### src/rtl/fsqrt_pipe_if.sv
// fsqrt_pipe_if: operand/result handshake bundle for the pipelined
// square root, with the tag side-channel on both sides.
interface fsqrt_pipe_if #(
    parameter int TAG_W = 4
);
    logic             in_valid;
    logic             in_ready;
    logic [31:0]      x;
    logic [TAG_W-1:0] in_tag;
    logic             out_valid;
    logic             out_ready;
    logic [31:0]      res;
    logic [TAG_W-1:0] out_tag;
    logic             invalid;

    modport slave (
        input  in_valid, x, in_tag, out_ready,
        output in_ready, out_valid, res, out_tag, invalid
    );

    modport master (
        output in_valid, x, in_tag, out_ready,
        input  in_ready, out_valid, res, out_tag, invalid
    );
endinterface

### src/rtl/fsqrt_pipe.sv
// fsqrt_pipe: pipelined IEEE-754 single sqrt, restoring digit
// recurrence with valid/ready flow control and a tag side-channel.
module fsqrt_pipe #(
    parameter int STAGES = 8,
    parameter int TAG_W  = 4
) (
    input logic         clk,
    input logic         rstn,
    fsqrt_pipe_if.slave io
);
    localparam int K = 24 / STAGES;

    typedef struct packed {
        logic             spec;
        logic             inv;
        logic [31:0]      sres;
        logic [8:0]       er;
        logic [47:0]      rad;
        logic [23:0]      q;
        logic [25:0]      rem;
        logic [TAG_W-1:0] tag;
    } st_t;

    st_t         d [0:STAGES];
    logic [STAGES:0] v;
    logic [STAGES:0] adv;
    logic        sp_free;
    logic        in_rdy;

    logic             ov;
    logic [31:0]      ores;
    logic [TAG_W-1:0] otag;
    logic             oinv;

    function automatic st_t unpack(
        input logic [31:0]      a,
        input logic [TAG_W-1:0] t
    );
        st_t        u;
        logic [23:0] m24;
        logic       zero, nan, neg, inf;
        u     = '0;
        u.tag = t;
        m24   = {1'b1, a[22:0]};
        u.er  = (({1'b0, a[30:23]} + 9'd1) >> 1) + 9'd63;
        u.rad = a[23] ? {1'b0, m24, 23'b0} : {m24, 24'b0};
        zero  = a[30:23] == 8'd0;
        nan   = a[30:23] == 8'hFF && a[22:0] != 23'd0;
        neg   = a[31] && !zero && !nan;
        inf   = !a[31] && a[30:23] == 8'hFF && a[22:0] == 23'd0;
        unique case (1'b1)
            zero: begin
                u.spec = 1'b1;
                u.sres = {a[31], 31'b0};
            end
            nan, neg: begin
                u.spec = 1'b1;
                u.inv  = 1'b1;
                u.sres = 32'h7FC0_0000;
            end
            inf: begin
                u.spec = 1'b1;
                u.sres = 32'h7F80_0000;
            end
            default: ;
        endcase
        return u;
    endfunction

    // K root bits per stage; radicand consumed two bits per step
    function automatic st_t step(input st_t a);
        st_t         b;
        logic [27:0] r4;
        logic [27:0] t;
        b = a;
        for (int k = 0; k < K; k++) begin
            r4    = {b.rem, b.rad[47:46]};
            t     = r4 - {2'b0, b.q, 2'b01};
            b.rad = {b.rad[45:0], 2'b00};
            if (!t[27]) begin
                b.rem = t[25:0];
                b.q   = {b.q[22:0], 1'b1};
            end else begin
                b.rem = r4[25:0];
                b.q   = {b.q[22:0], 1'b0};
            end
        end
        return b;
    endfunction

    // rem > q means sqrt lies above q+0.5; never exactly halfway
    function automatic logic [31:0] pack(input st_t a);
        logic [24:0] q1;
        logic [7:0]  e8;
        q1 = {1'b0, a.q} + {24'd0, (a.rem > {2'b00, a.q})};
        e8 = a.er[7:0];
        if (a.spec)
            return a.sres;
        else if (q1[24])
            return {1'b0, e8 + 8'd1, 23'd0};
        else
            return {1'b0, e8, q1[22:0]};
    endfunction

    always_comb begin
        logic nf;
        sp_free = !ov || io.out_ready;
        nf      = sp_free;
        adv     = '0;
        for (int i = STAGES; i >= 0; i--) begin
            adv[i] = v[i] && nf;
            nf     = !v[i] || nf;
        end
        in_rdy = nf;
    end

    always_ff @(posedge clk or negedge rstn) begin
        if (!rstn) begin
            v    <= '0;
            ov   <= 1'b0;
            ores <= '0;
            otag <= '0;
            oinv <= 1'b0;
            for (int i = 0; i <= STAGES; i++)
                d[i] <= '0;
        end else begin
            if (in_rdy)
                v[0] <= io.in_valid;
            if (io.in_valid && in_rdy)
                d[0] <= unpack(io.x, io.in_tag);
            for (int i = 1; i <= STAGES; i++) begin
                if (!v[i] || adv[i])
                    v[i] <= adv[i-1];
                if (adv[i-1])
                    d[i] <= step(d[i-1]);
            end
            if (sp_free)
                ov <= v[STAGES];
            if (adv[STAGES]) begin
                ores <= pack(d[STAGES]);
                otag <= d[STAGES].tag;
                oinv <= d[STAGES].inv;
            end
        end
    end

    assign io.in_ready  = in_rdy;
    assign io.out_valid = ov;
    assign io.res       = ores;
    assign io.out_tag   = otag;
    assign io.invalid   = oinv;
endmodule
### src/flat_wrapper.sv
// flat-port wrapper written by rule: the top's interface ports become plain ports
module fsqrt_pipe_flat 
#(
    parameter int STAGES = 8,
    parameter int TAG_W  = 4
)
  (clk, rstn, io_in_valid, io_x, io_in_tag, io_out_ready, io_in_ready, io_out_valid, io_res, io_out_tag, io_invalid);
  fsqrt_pipe_if #(.TAG_W(TAG_W)) io_i ();
  input logic clk;
  input logic rstn;
  input wire logic [$bits(io_i.in_valid)-1:0] io_in_valid;
  input wire logic [$bits(io_i.x)-1:0] io_x;
  input wire logic [$bits(io_i.in_tag)-1:0] io_in_tag;
  input wire logic [$bits(io_i.out_ready)-1:0] io_out_ready;
  output wire logic [$bits(io_i.in_ready)-1:0] io_in_ready;
  output wire logic [$bits(io_i.out_valid)-1:0] io_out_valid;
  output wire logic [$bits(io_i.res)-1:0] io_res;
  output wire logic [$bits(io_i.out_tag)-1:0] io_out_tag;
  output wire logic [$bits(io_i.invalid)-1:0] io_invalid;
  assign io_i.in_valid = io_in_valid;
  assign io_i.x = io_x;
  assign io_i.in_tag = io_in_tag;
  assign io_i.out_ready = io_out_ready;
  assign io_in_ready = io_i.in_ready;
  assign io_out_valid = io_i.out_valid;
  assign io_res = io_i.res;
  assign io_out_tag = io_i.out_tag;
  assign io_invalid = io_i.invalid;
  fsqrt_pipe #(.STAGES(STAGES), .TAG_W(TAG_W)) u_core (.clk(clk), .rstn(rstn), .io(io_i));
endmodule
### config.mk
export PLATFORM = ihp-sg13g2
export DESIGN_NAME = fsqrt_pipe_flat
export DESIGN_NICKNAME = d
export VERILOG_FILES = /design/src/rtl/fsqrt_pipe_if.sv /design/src/rtl/fsqrt_pipe.sv /design/src/flat_wrapper.sv
export SDC_FILE = /design/constraint.sdc
export NUM_CORES = 2
export LEC_CHECK = 0
export ABC_AREA = 1
export BUFFER_PORTS_ARGS = -buffer_cell sg13g2_buf_2
export CAP_MARGIN = 15
export CORE_ASPECT_RATIO = 2
export CORE_MARGIN = 20
export CORE_UTILIZATION = 46
export CTS_CLUSTER_DIAMETER = 80
export DETAILED_ROUTE_END_ITERATION = 6
export PLACE_DENSITY = 0.68
export SLEW_MARGIN = 10
export SYNTH_ARGS = -nofsm -noshare
export SYNTH_HDL_FRONTEND = slang
export SYNTH_SLANG_ARGS = --single-unit
### constraint.sdc
create_clock -name clk -period 8.3 [get_ports clk]
set_input_delay 1.245 -clock clk [delete_from_list [all_inputs] [get_ports clk]]
set_output_delay 1.245 -clock clk [all_outputs]
set_load 0.02 [all_outputs]
== Word-level counts from Yosys, hierarchy flattened ==
Cells that the tools add are included.
Word-level totals
  input bits: 40
  word-level logic and storage cells: 209
  register bits: 1077
  output and inout bits: 39
Cells by class
  order comparisons: 1
  mux-type cells: 46
  equal/unequal tests: 1
  reductions and logical operators: 51
  $add $sub $neg: 28
Operators with widths (count)
  2-to-1 mux 50 bit: 16
  2-to-1 mux 27 bit: 24
  subtractor 28 x 26 -> 28 bit: 23
  one-hot mux 32 bit (3 select lines): 1
  2-to-1 mux 48 bit: 1
  2-to-1 mux 32 bit: 1
  2-to-1 mux 31 bit: 1
  greater-than comparator 26 x 24 -> 1 bit: 1
  adder 24 x 1 -> 25 bit: 1
  zero test 23 bit: 1
  nonzero test 23 bit: 1
  logical OR 1 bit: 18
  logical AND 1 bit: 15
  zero test 1 bit: 13
  adder 8 x 1 -> 9 bit, second input constant: 1
  adder 8 x 1 -> 8 bit, second input constant: 1
  adder 8 x 6 -> 8 bit, second input constant: 1
  equality test 8 bit, second input constant: 1
  zero test 8 bit: 1
  OR reduction 4 bit: 1
  subtractor 2 x 1 -> 3 bit, second input constant: 1
  2-to-1 mux 1 bit: 2
  OR reduction 2 bit: 1

== Logic depth before layout (Yosys ltp) ==
  depth in word-level cells: 17
  depth in mapped cells: 83
  mapped depth without buffers: 78

== Worst setup path after synthesis ==
No wires, ideal clock.
  kind: register to register
  start: register u_core.d[176] (netlist name)
  end: register u_core.d[17] (netlist name)
  required time: 8.170 ns
  arrival time: 5.189 ns
  setup slack: 2.981 ns
  clock period less this slack: 5.319 ns
  setup time: 0.130 ns
  path buffers: 6
  cell stages (with the launch flop): 80
  cell sequence: dfrbpq_1 > buf_8 > inv_8 > nand2_2 > o21ai_1 > nand2_1 > nand2_2 > nand2_2 > nand2_2 > nand2_2 > nand2_2 > nand3_1 > nand2_1 > nand3_1 > nand2_2 > nand3_1 > nand2_2 > nand3_1 > [... 44 more ...] > nand2_2 > nand3_1 > nand2_1 > nand3_1 > nand2_2 > nand3_1 > nand2_2 > nand3_1 > nand2_2 > nand3_1 > buf_2 > nand3_1 > nand2_2 > buf_8 > buf_8 > nand2_1 > nand3_1 > o21ai_1
On the way
  longest elaborated chain between the ends: 8
RTL lines
  start: declaration: line fsqrt_pipe.sv:24  | st_t d [0:STAGES];
  start signal: indexed assignment: line fsqrt_pipe.sv:135  | d[i] <= step(d[i-1]);
  subtractor 28 x 26 -> 28 bit: line fsqrt_pipe.sv:78  | t = r4 - {2'b0, b.q, 2'b01};
  2-to-1 mux 27 bit: line fsqrt_pipe.sv:80  | if (!t[27]) begin
  2-to-1 mux 50 bit *: line fsqrt_pipe.sv:134  | if (adv[i-1])
  subtractor 28 x 26 -> 28 bit: line fsqrt_pipe.sv:78
  2-to-1 mux 27 bit: line fsqrt_pipe.sv:80
  2-to-1 mux 50 bit *: line fsqrt_pipe.sv:134
  subtractor 28 x 26 -> 28 bit: line fsqrt_pipe.sv:78
  2-to-1 mux 27 bit *: line fsqrt_pipe.sv:80
Every way passes the cells marked *; elsewhere a longest branch is shown, timed or not. The select of a mux whose other input is x is not followed.
A chain may end at the register's enable or synchronous reset.

== Worst setup path after layout ==
  start: register u_core.d[176] (netlist name)
  end: register u_core.d[18] (netlist name)
The elaborated chain is that of the path after synthesis.

==> metrics.yaml <==
outcome:
  status: "finished with violations"
  violations: "fanout limit"
sta:
  drv_fanout: 1
  rsz0062_at_grt: "false"
  setup_viol: 0
  finalHoldViolCount: 0
  skew_ns: 0.00923
  relSlewSlack_pct: 71.8
  maxSlewViolCount: 0
  worst_pin_slew_ns: 0.707
  finalWorstSetupSlack_ns: 0.722
  fmax_mhz: 132
  period_needed_ns: 7.58
  fin_setup_tns_ns: 0
  period_share_pct: 91.3
placement:
  pre_cts_ws_ns: 0.791
  gp_congestion: 0.494
  postPlaceCellArea_um2: 68500
  dp_hpwl_mm: 113
  portBuffers: 78
drt:
  routed_via_density: 6.15
  drt_iter0_markers: 2350
  vias: 33734
  metal2_length_mm: 85.7
  avgRoutedWirePerCell_um: 24.5
  drtAntennaViolNets: 0
  drc_errors: 0
  dr.pass1.iters: 5
  route.metal3.wl_mm: 34.7
  drt-total-wl_mm: 135
  routed.top_layer: "Metal5"
  metal4WireLength_mm: 14.2
setup_path:
  worst-path-buf-inv: 6
  worstSetupPathType: "flop to flop"
  crit_family: "simple AND/OR/NAND/NOR gates"
  cp-start-kind: "flop"
  crit_path_frequent_cell: "nand2_2"
  ff2ff_setup_slack_ns: 0.72
  rr_startpoint: "u_core.d[176]"
  worstPathArrival_ns: 7.79
  required_ns: 8.51
  critPathCaptureType: "flop"
  r2r_end: "u_core.d[18]"
  crit_slowest_cell: "buf_1"
  cp_slowest_stage_delay_ns: 0.28
  rr_worst_depth: 80
  critPathMaxFanout: 8
global_route:
  grt_start_max_net_pins: 17
  antenna_found_initial: 1
  grt_pass1_wl_mm: 205
  track_usage_pct: 9.40
  gr-total-overflow: 0
  grt_pass1_vias: 29412
clocking:
  cts_tree: "built"
  clk_path_buf_depth: 3
  numCtsBuffers: 87
  postCtsSetupRepairBufs: 0
  htree_levels: 4
  cts.clk_slew.worst_paths_ns: 0.03
  cts.repair.resized: 0
  clock_latency_ns: 0.33
  cts.sinks: 542
  cts_hold_buf: 0
  root_buffer: "buf_16"
synthesis:
  synthDistinctLibCells: 37
  synth_comb_area_leader: "simple AND/OR/NAND/NOR gates"
  synth_warnings: 1
  synth_xor_xnor_area_share_pct: 6.29
  seq_area_frac_synth_pct: 38.5
  synthesis.nets: 5348
  synthCells: 5308
  synthMuxAreaShare_pct: 3.57
  synth-compound-area-share_pct: 13.5
  syn_avg_cell_area_um2: 13.0
  synth-simple-area-share_pct: 27.5
  syn_area_um2: 69000
  synth_seq_cells: 542
floorplan:
  num_rows: 144
  die_h_um: 588
  die-area_um2: 185000
  core_um2: 149000
  initial_core_util_pct: 46.4
  die_w_um: 314
  tapCellCount: 0
  boundaryPins: 79
cells_and_area:
  final_common_cell: "nand2_1"
  design_area_um2: 73000
  area_growth_pct: 5.72
  layout-drive-gt1-share_pct: 6.92
  final_cell_mix: "nand2_1, inv_1, nor2_1"
  nets: 5516
  n_antenna_cell: 0
  fin_util_pct: 49.0
hold_path:
  hold_depth: 2
  min_to: "u_core.d[898]"
  hold_path_class: "flop to flop"
  worstHoldStart: "u_core.d[898]"
flow_run:
  maxCapViolCount: 0
==> cell usage after synthesis <==
library cell,n,area [um2]
buf_1,198,1440
and2_1,26,236
inv_8,2,36.3
nand2b_1,138,1250
nor2b_2,4,50.8
nor2b_1,97,880
nand4_1,29,316
nor3_1,54,490
nor2_2,15,163
buf_2,20,181
and3_1,9,114
buf_16,7,318
nand3b_1,8,102
nand2b_2,4,58.1
nand2_2,134,1460
a221oi_1,10,145
inv_4,8,87.1
and4_1,4,58.1
xnor2_1,191,2770
a21oi_1,353,3200
a21o_1,39,495
nand2_1,910,6600
a21oi_2,9,131
nand3_1,236,2140
dfrbpq_1,542,26600
nor2_1,650,4720
inv_1,661,3600
or2_1,6,54.4
buf_8,49,1160
nor3_2,2,32.7
inv_2,20,145
nor4_1,25,272
o21ai_1,510,4630
buf_4,27,392
a22oi_1,67,727
xor2_1,108,1570
mux2_1,136,2470
==> worst max-delay path by stage <==
stage	start	endpoint	slack (ns)	cells past startpoint
after floorplan	u_core.d[176]	u_core.d[17]	2.98	79
after global placement	u_core.d[176]	u_core.d[16]	0.95	80
after detailed placement	u_core.d[176]	u_core.d[18]	0.79	80
after CTS	u_core.d[176]	u_core.d[18]	0.77	80
after global routing	u_core.d[176]	u_core.d[16]	0.04	80
final	u_core.d[176]	u_core.d[18]	0.72	80
==> cells by family after synthesis <==
family	count (synthesis)
AND/OR/NAND/NOR	2351
buffers and inverters	992
AO/OA/AOI/OAI	988
flip-flops	542
XOR/XNOR	299
multiplexers	136
==> final cells by class <==
| class | count | area [um2] |
|---|---|---|
| fill | 8915 | 75900 |
| multi-input combinational | 3774 | 35100 |
| sequential | 542 | 26600 |
| clock buffer | 101 | 4520 |
| inverter | 691 | 3870 |
| timing repair buffer | 380 | 2900 |
| clock inverter | 1 | 10.9 |
==> stage by stage <==
step	cells	hold WS, ns
final	5489	0.278
after detailed placement	5387	0.278
after floorplan	5308	0.255
after global routing	5489	0.299
after CTS	5489	0.285
after global placement	5387	0.272
==> layer usage <==
| layer | global-route usage, % | vias up |
|---|---|---|
| Metal3 | 8.57 | 1335 |
| Metal1 | - | 17704 |
| Metal4 | 0.817 | 2 |
| Metal2 | 30.6 | 14693 |
| Metal5 | 0 | - |
==> flip-flops by register name (all words and copies together) (netlist names) <==
register,cells
u_core.v,9
u_core.io.invalid,1
u_core.io.out_tag,4
u_core.io.res,32
u_core.io.out_valid,1
u_core.d,495
==> worst min-delay path: stages, from the launching register on <==
cell and delay [ns]:
dfrbpq_1 0.16, inv_1 0.04, nor2_1 0.04
Power is not shown: default switching activity piles up to over one toggle a cycle in this logic, so the estimate is an artifact.
